--- src/rtl/clk_div_monitor.sv ---
// Measures period/high time of a clk-synchronous divided clock; flags lock, mismatch, stall.
// Results register on the posedge detecting the closing rise; no backpressure, din is sampled every cycle.
module clk_div_monitor #(
   parameter int CNT_W    = 8,
   parameter int LOCK_CNT = 2
) (
   input  logic             clk,
   input  logic             resetn,
   input  logic             din,
   output logic [CNT_W-1:0] period,
   output logic [CNT_W-1:0] high_time,
   output logic             meas_valid,
   output logic             locked,
   output logic             err,
   output logic             stuck
);

   localparam int MC_W = $clog2(LOCK_CNT + 1);
   localparam logic [CNT_W-1:0] CNT_MAX   = '1;
   localparam logic [CNT_W-1:0] CNT_ONE   = CNT_W'(1);
   localparam logic [MC_W-1:0]  MATCH_TGT = MC_W'(LOCK_CNT);
   localparam logic [MC_W-1:0]  MATCH_PRE = MC_W'(LOCK_CNT - 1);

   typedef enum logic {IDLE, MEAS} state_t;

   state_t           state, state_nxt;
   logic             din_q;
   logic             rise;
   logic             start, meas, stall, same;
   logic [CNT_W-1:0] per_cnt, hi_cnt;
   logic             have_prev;
   logic [MC_W-1:0]  match_cnt;

   assign rise = din & ~din_q;
   assign same = (per_cnt == period) && (hi_cnt == high_time);

   always_ff @(posedge clk or negedge resetn) begin
      if (!resetn) begin
         state <= IDLE;
         din_q <= 1'b0;
      end else begin
         state <= state_nxt;
         din_q <= din;
      end
   end

   always_comb begin
      state_nxt = state;
      case (state)
         IDLE:    if (rise) state_nxt = MEAS;
         MEAS:    if (!rise && per_cnt == CNT_MAX) state_nxt = IDLE;
         default: state_nxt = IDLE;
      endcase
   end

   always_comb begin
      start = 1'b0;
      meas  = 1'b0;
      stall = 1'b0;
      case (state)
         IDLE: start = rise;
         MEAS: begin
            meas  = rise;
            stall = !rise && (per_cnt == CNT_MAX);
         end
         default: ;
      endcase
   end

   // The rise cycle itself is the first sample of the new interval, hence the reload to 1.
   always_ff @(posedge clk or negedge resetn) begin
      if (!resetn) begin
         per_cnt <= '0;
         hi_cnt  <= '0;
      end else if (start || meas) begin
         per_cnt <= CNT_ONE;
         hi_cnt  <= CNT_ONE;
      end else if (state == MEAS && !stall) begin
         per_cnt <= per_cnt + CNT_ONE;
         hi_cnt  <= hi_cnt + CNT_W'(din);
      end else begin
         per_cnt <= '0;
         hi_cnt  <= '0;
      end
   end

   always_ff @(posedge clk or negedge resetn) begin
      if (!resetn) begin
         period     <= '0;
         high_time  <= '0;
         meas_valid <= 1'b0;
         locked     <= 1'b0;
         err        <= 1'b0;
         stuck      <= 1'b0;
         have_prev  <= 1'b0;
         match_cnt  <= '0;
      end else begin
         meas_valid <= meas;
         err        <= 1'b0;
         if (start)
            stuck <= 1'b0;
         if (meas) begin
            period    <= per_cnt;
            high_time <= hi_cnt;
            have_prev <= 1'b1;
            // Comparison is against the previous result, still held in period/high_time.
            if (have_prev) begin
               if (same) begin
                  if (match_cnt != MATCH_TGT)
                     match_cnt <= match_cnt + MC_W'(1);
                  if (match_cnt >= MATCH_PRE)
                     locked <= 1'b1;
               end else begin
                  match_cnt <= '0;
                  locked    <= 1'b0;
                  err       <= locked;
               end
            end
         end
         if (stall) begin
            stuck     <= 1'b1;
            have_prev <= 1'b0;
            match_cnt <= '0;
            locked    <= 1'b0;
            err       <= locked;
         end
      end
   end

endmodule

--- config.mk ---
export PLATFORM = asap7
export DESIGN_NAME = clk_div_monitor
export DESIGN_NICKNAME = d
export VERILOG_FILES = /design/src/rtl/clk_div_monitor.sv
export SDC_FILE = /design/constraint.sdc
export NUM_CORES = 1
export LEC_CHECK = 0
export BUFFER_PORTS_ARGS = -buffer_cell BUFx3_ASAP7_75t_R
export CAP_MARGIN = 0
export CORE_MARGIN = 1.2
export CORE_UTILIZATION = 59
export CORNER = TC
export DETAILED_ROUTE_END_ITERATION = 7
export PLACE_DENSITY = 0.78
export SKIP_CTS_REPAIR_TIMING = 1
export SLEW_MARGIN = 20
export SYNTH_ARGS = -nofsm -noshare
export SYNTH_HDL_FRONTEND = slang
export SYNTH_SLANG_ARGS = --single-unit
--- constraint.sdc ---
# times in ps, capacitances in fF
create_clock -name clk -period 390 [get_ports clk]
set_input_delay 78 -clock clk [delete_from_list [all_inputs] [get_ports clk]]
set_output_delay 78 -clock clk [all_outputs]
set_load 3 [all_outputs]
==> results of run 1 <==
## layout make-up
type / instances / area [sq um] / share of cell area [%]
sequential: 41 / 15.5 / 44.0
tap: 50 / 1.46 / 4.13
clock buffer: 8 / 0.583 / 1.65
inverter: 26 / 1.14 / 3.22
multi-input combinational: 116 / 12.7 / 35.8
tie: 41 / 1.79 / 5.07
timing repair buffer: 24 / 2.16 / 6.11
## per-layer routing
| metal | part of all wire (%) | vias to the layer above | routed length, microns | track usage [%] |
|---|---|---|---|---|
| M7 | 0 | - | 0 | 0 |
| M6 | 0 | 0 | 0 | 0 |
| M5 | 3.8 | 0 | 18 | 2.42 |
| M4 | 9.0 | 24 | 43 | 2.79 |
| M3 | 49 | 97 | 232 | 13.3 |
| M2 | 38 | 1026 | 184 | 16.0 |
| M1 | - | 705 | - | - |
## critical path: cells and delay by family (launching register included)
| family | cells | cell delay (ps) |
|---|---|---|
| and+or+nand+nor | 3 | 171 |
| AOI/OAI and AO/OA | 2 | 56 |
| DFF | 1 | 87 |
## sequential cells by signal, indices dropped and copies added, names as in the netlist, 2 cells and up
signal	cells
period	8
hi_cnt	8
match_cnt	2
per_cnt	8
high_time	8
## placed cells by master (no fill, tap or decap)
master       Yosys  routed
AO21x2           1       1
BUFx2            7       8
AND3x1          12      12
OR5x1            3       3
BUFx3            0      23
OR3x1            6       6
OR2x2            2       2
AND5x1           2       2
AND2x2           8       8
AO32x1           2       2
AND2x4           1       1
AO22x1           1       1
OR4x1            1       1
OA21x2          18      18
NOR3x1           1       1
XNOR2x2         17      17
INVx1           26      26
AO21x1           4       4
AND4x1           3       3
BUFx6f           2       1
OAI21x1          5       5
OA22x2           1       1
DFFASRHQNx1     41      41
NAND2x1         22      22
TIEHIx1          1      41
XOR2x2           5       5
NOR2x1           1       1
## through the flow
step / instance area (sq um) / util (%) / hold WS, ps / power, mW
global route: 35.3 / 74.0 / 21.8 / 0.336
CTS: 35.3 / 74.0 / 25.1 / 0.325
global placement: 34.8 / 72.8 / 58.0 / 0.268
finish: 35.3 / 74.0 / 26.2 / 0.324
floorplan: 31.9 / - / 56.3 / 0.245
detailed placement: 34.8 / 72.8 / 58.3 / 0.269
## how the worst max path moves through the flow
stage	end	slack [ps]	depth (start not counted)
after floorplan	match_cnt[1]$_DFFE_PN0P_	90	6
after global placement	match_cnt[1]$_DFFE_PN0P_	81	5
after detailed placement	match_cnt[1]$_DFFE_PN0P_	79	5
after CTS	match_cnt[1]$_DFFE_PN0P_	75	5
after global routing	match_cnt[1]$_DFFE_PN0P_	71	5
final	match_cnt[1]$_DFFE_PN0P_	75	5
## kinds of logic after synthesis
group                     synth area share [%]
AOI/OAI and AO/OA                         11.2
and+or+nand+nor                           19.1
other                                    0.145
DFF                                       51.5
xor gates and xnor gates                  11.7
buffers and inverters                     6.42
## power breakdown
part	total, mW	internal, mW	switching, mW	leakage [nW]
Combinational	0.116	0.0678	0.0483	15.4
Clock	0.0588	0.0206	0.0382	0.546
Sequential	0.149	0.123	0.0263	6.83
==> impl_metrics.env, run 1 <==
export IMPL_final_cells=306
export IMPL_rsz0062_at_grt="false"
export IMPL_crit_required_ps=443
export IMPL_clockBufferDepth=2
export IMPL_r2r_cells=5
export IMPL_worst_pin_slew_ps=129
export IMPL_path_class="reg2reg"
export IMPL_synth_commonest_cells="DFFASRHQNx1 (41), INVx1 (26), NAND2x1 (22)"
export IMPL_crit_start="per_cnt[1]$_DFF_PN0_"
export IMPL_die_w_microns=9.55
export IMPL_drcViolationCount=0
export IMPL_grt_max_degree=42
export IMPL_dp_hpwl_microns=351
export IMPL_start_kind="register"
export IMPL_min_path_type="in2reg"
export IMPL_io_pins=23
export IMPL_io_buffers=22
export IMPL_num_rows=25
export IMPL_vdd_drop_max_mv=2.19
export IMPL_final_max_slew_violation_count=0
export IMPL_fin_setup_tns_ps=0
export IMPL_ys_ff_latch=41
export IMPL_syn_area_sq_um=30.2
export IMPL_leakage_nw=22.8
export IMPL_cp_arrival_ps=368
export IMPL_clock_latency_ps=53
export IMPL_fmax_mhz=3170
export IMPL_dp_cells=298
export IMPL_yosysWarningCount=1
export IMPL_htreeDepth=2
export IMPL_async_flop_share_pct=100
export IMPL_final_net_count=258
export IMPL_grt_ovfl_total=0
export IMPL_powerDensity_nw_per_um2=9170
export IMPL_r2r_end="match_cnt[1]$_DFFE_PN0P_"
export IMPL_start_util_pct=63.2
export IMPL_fillerInstances=255
export IMPL_gr_usage_all_layers_pct=7.02
export IMPL_min_to="din_q$_DFF_PN0_"
export IMPL_skew_ps=4.73
export IMPL_ys_seq_area_share_pct=51.5
export IMPL_rr_startpoint="per_cnt[1]$_DFF_PN0_"
export IMPL_syn_to_final_growth_pct=17.0
export IMPL_dp_slack_ps=78.9
export IMPL_synth_distinct_cells=26
export IMPL_synth_area_leaders="DFFASRHQNx1 (51%), XNOR2x2 (9.0%), NAND2x1 (6.4%), OA21x2 (6.1%), INVx1 (3.8%)"
export IMPL_cts_sinks=41
export IMPL_slowest_stage="DFFASRHQNx1"
export IMPL_worstHoldPathCells=1
export IMPL_via_count=1852
export IMPL_crit_path_end_kind="register"
export IMPL_cap_violations=0
export IMPL_antenna_left=0
export IMPL_diodes=0
export IMPL_period_share_pct=80.9
export IMPL_synth_most_common_cell="DFFASRHQNx1"
export IMPL_hold_start="din"
export IMPL_place_congestion=0.550
export IMPL_worstPathCellList="OR5x1, OR5x1, AND2x4, AO32x1, AO21x2"
export IMPL_first_global_vias=1724
export IMPL_hold_violations=0
export IMPL_grt_pass1_wl_microns=805
export IMPL_netlist_instances=193
export IMPL_r2r_setup_slack_ps=75
export IMPL_routedWlPerCell_microns=1.56
export IMPL_cts_tree="built"
export IMPL_max_slew_margin_rel_pct=59.7
export IMPL_cts_root_buf="BUFx2"
export IMPL_drive_above_1_share_pct=33.2
export IMPL_netlist_area_leader_share_pct=51.5
export IMPL_syn_area_per_cell_sq_um=0.156
export IMPL_wl_microns=478
export IMPL_cp_max_fo=6
export IMPL_status="finished, final reports clean"
export IMPL_dieArea_sq_um=91.3
export IMPL_worst_slack_ps=74.6
export IMPL_drt_iter0_markers=21
export IMPL_core_region_area_sq_um=47.7
export IMPL_dieHeight_microns=9.55
export IMPL_critPathMaxStageDelay_ps=87
export IMPL_path_clk_slew_ps=35
export IMPL_period_needed_ps=315
export IMPL_firstDrtPassIters=4
export IMPL_numCtsBuffers=5
export IMPL_finalSetupViolCount=0
export IMPL_via_per_inst=6.05
export IMPL_yosys_area_top_type="DFFASRHQNx1"
export IMPL_synth_flop_cell="DFFASRHQNx1"
export IMPL_critPathMostFrequentCell="OR5x1"
Note: power is estimated with default switching activity, not from simulation.
==> inputs of run 2 (changes only) <==
--- a/config.mk
+++ b/config.mk
@@ -8,10 +8,10 @@
 export BUFFER_PORTS_ARGS = -buffer_cell BUFx3_ASAP7_75t_R
 export CAP_MARGIN = 0
 export CORE_MARGIN = 1.2
-export CORE_UTILIZATION = 59
+export CORE_UTILIZATION = 53
 export CORNER = TC
 export DETAILED_ROUTE_END_ITERATION = 7
-export PLACE_DENSITY = 0.78
+export PLACE_DENSITY = 0.74
 export SKIP_CTS_REPAIR_TIMING = 1
 export SLEW_MARGIN = 20
 export SYNTH_ARGS = -nofsm -noshare
==> constraint.sdc (replaced) <==
# times in ps, capacitances in fF
create_clock -name clk -period 271 [get_ports clk]
set_input_delay 54.2 -clock clk [delete_from_list [all_inputs] [get_ports clk]]
set_output_delay 54.2 -clock clk [all_outputs]
set_load 3 [all_outputs]
==> run 2 against run 1 <==
Effect of this change:
- core utilization down 3.9 points
- non-clock buffer count grew 22
- clock skew rose by 0.52 ps
- sequential power is 33% higher
- via count up 7.3%
- first-iteration DRC count rose by 86%
- clock power increased by 59%
- critical endpoint is now hi_cnt[7]$_DFF_PN0_
- cell count grew 8.5%
- register-to-register slack worse by 70 ps
- die area increased by 8.4%
- worst hold slack worse by 17 ps
- largest power group is now combinational cells
==> impl_metrics.env, run 2 (synthesis gave the netlist of run 1 again) <==
export IMPL_status="finished, final reports clean"
export IMPL_first_global_vias=1791
export IMPL_period_share_pct=98.4
export IMPL_grt_pass1_wl_microns=845
export IMPL_io_pins=23
export IMPL_crit_path_end_kind="register"
export IMPL_worst_slack_ps=4.31
export IMPL_dieArea_sq_um=98.9
export IMPL_clockBufferDepth=2
export IMPL_fin_setup_tns_ps=0
export IMPL_wl_microns=522
export IMPL_num_rows=27
export IMPL_clock_latency_ps=54
export IMPL_critPathMaxStageDelay_ps=75
export IMPL_path_buf_inv=0
export IMPL_crit_required_ps=313
export IMPL_cp_depth=5
export IMPL_cap_violations=0
export IMPL_final_max_slew_violation_count=0
export IMPL_period_needed_ps=267
export IMPL_diodes=0
export IMPL_grt_max_degree=42
export IMPL_start_util_pct=55.6
export IMPL_start_kind="register"
export IMPL_max_slew_margin_rel_pct=61.3
export IMPL_rr_startpoint="hi_cnt[1]$_DFF_PN0_"
export IMPL_antenna_left=0
export IMPL_final_cell_mix="BUFx3 (43), DFFASRHQNx1 (41), TIEHIx1 (41)"
export IMPL_r2r_end="hi_cnt[7]$_DFF_PN0_"
export IMPL_numCtsBuffers=5
export IMPL_final_net_count=281
export IMPL_dieHeight_microns=9.95
export IMPL_htreeDepth=2
export IMPL_place_congestion=0.577
export IMPL_gr_usage_all_layers_pct=6.70
export IMPL_dp_slack_ps=2.51
export IMPL_drive_above_1_share_pct=39.2
export IMPL_fmax_mhz=3750
export IMPL_min_path_type="in2async"
export IMPL_cp_arrival_ps=309
export IMPL_r2r_setup_slack_ps=4
export IMPL_finalSetupViolCount=0
export IMPL_path_clk_slew_ps=39
export IMPL_cp_max_fo=3
export IMPL_io_buffers=22
export IMPL_drcViolationCount=0
export IMPL_worstPathCellList="OR3x1, OR5x1, OR2x2, XOR2x2, AND2x4"
export IMPL_grt_ovfl_total=0
export IMPL_slowest_stage="DFFASRHQNx1"
export IMPL_syn_to_final_growth_pct=26.2
export IMPL_rsz0062_at_grt="true"
export IMPL_routedWlPerCell_microns=1.57
export IMPL_finalPower_mw=0.513
export IMPL_fillerInstances=306
export IMPL_cts_tree="built"
export IMPL_final_seq_area_sq_um=15.5
export IMPL_cts_sinks=41
export IMPL_hold_violations=0
export IMPL_path_class="reg2reg"
export IMPL_critPathTopFamily="simple AND/OR/NAND/NOR gates"
export IMPL_r2r_cells=5
export IMPL_firstDrtPassIters=2
export IMPL_crit_end="hi_cnt[7]$_DFF_PN0_"
export IMPL_leakage_nw=27.5
export IMPL_powerDensity_nw_per_um2=13500
export IMPL_dp_hpwl_microns=370
export IMPL_cts_root_buf="BUFx2"
export IMPL_layout_commonest_cell="BUFx3"
export IMPL_die_w_microns=9.95
export IMPL_vdd_drop_max_mv=2.98
export IMPL_skew_ps=5.25
export IMPL_via_count=1988
export IMPL_worst_pin_slew_ps=124
export IMPL_multi_input_area_sq_um=13.3
export IMPL_drt_iter0_markers=39
export IMPL_via_per_inst=5.99
export IMPL_fin_util_pct=70.2
export IMPL_core_region_area_sq_um=54.3
export IMPL_crit_start="hi_cnt[1]$_DFF_PN0_"
-- run 2: cell count changes in the layout (fill, tap and decap cells not counted), sizes merged --
cell and delta:
AND3 +1, BUF +20, INV +1
-- run 2: worst min-delay path by stage --
stage                                  start                  endpoint
after floorplan                       resetn           din_q$_DFF_PN0_
after global placement    locked$_DFFE_PN0P_             err$_DFF_PN0_
after detailed placement  locked$_DFFE_PN0P_             err$_DFF_PN0_
after CTS                                din           din_q$_DFF_PN0_
after global routing                  resetn  high_time[2]$_DFFE_PN0P_
final                                 resetn  high_time[2]$_DFFE_PN0P_
-- run 2: worst register-to-register path: cells and delay by family (launching register included) --
family           cells  stage delay [ps]
XOR/XNOR             1               34
AND/OR/NAND/NOR      4              146
flip-flops           1               75
-- run 2: area by class of cell --
class                      count  area share (%)
sequential                    41            40.8
multi-input combinational    117            34.9
timing repair buffer          46            10.8
tie                           41            4.71
tap                           54            4.13
inverter                      26            2.98
clock buffer                   6            1.49
clock inverter                 1           0.191
-- run 2: metrics by stage --
stage	hold WS [ps]	cells	area, sq um
final	9.69	332	38.1
after global routing	10.2	332	38.1
after CTS	1.84	324	37.3
after detailed placement	60.5	317	36.7
after global placement	59.1	317	36.7
after floorplan	33.0	233	32.4
-- run 2: where the power goes --
group | internal, mW | switching (mW) | total (mW)
Clock | 0.0359 | 0.0578 | 0.0937
Sequential | 0.177 | 0.0216 | 0.198
Combinational | 0.128 | 0.0934 | 0.221
-- run 2: metal layers --
metal  GRT usage, %  up-vias  wire (microns)
M1                -      752               -
M2             15.1     1123             208
M3             13.3       97             256
M4             2.43       16              45
M5             1.88        0              12
M6                0        0               0
M7                0        -               0
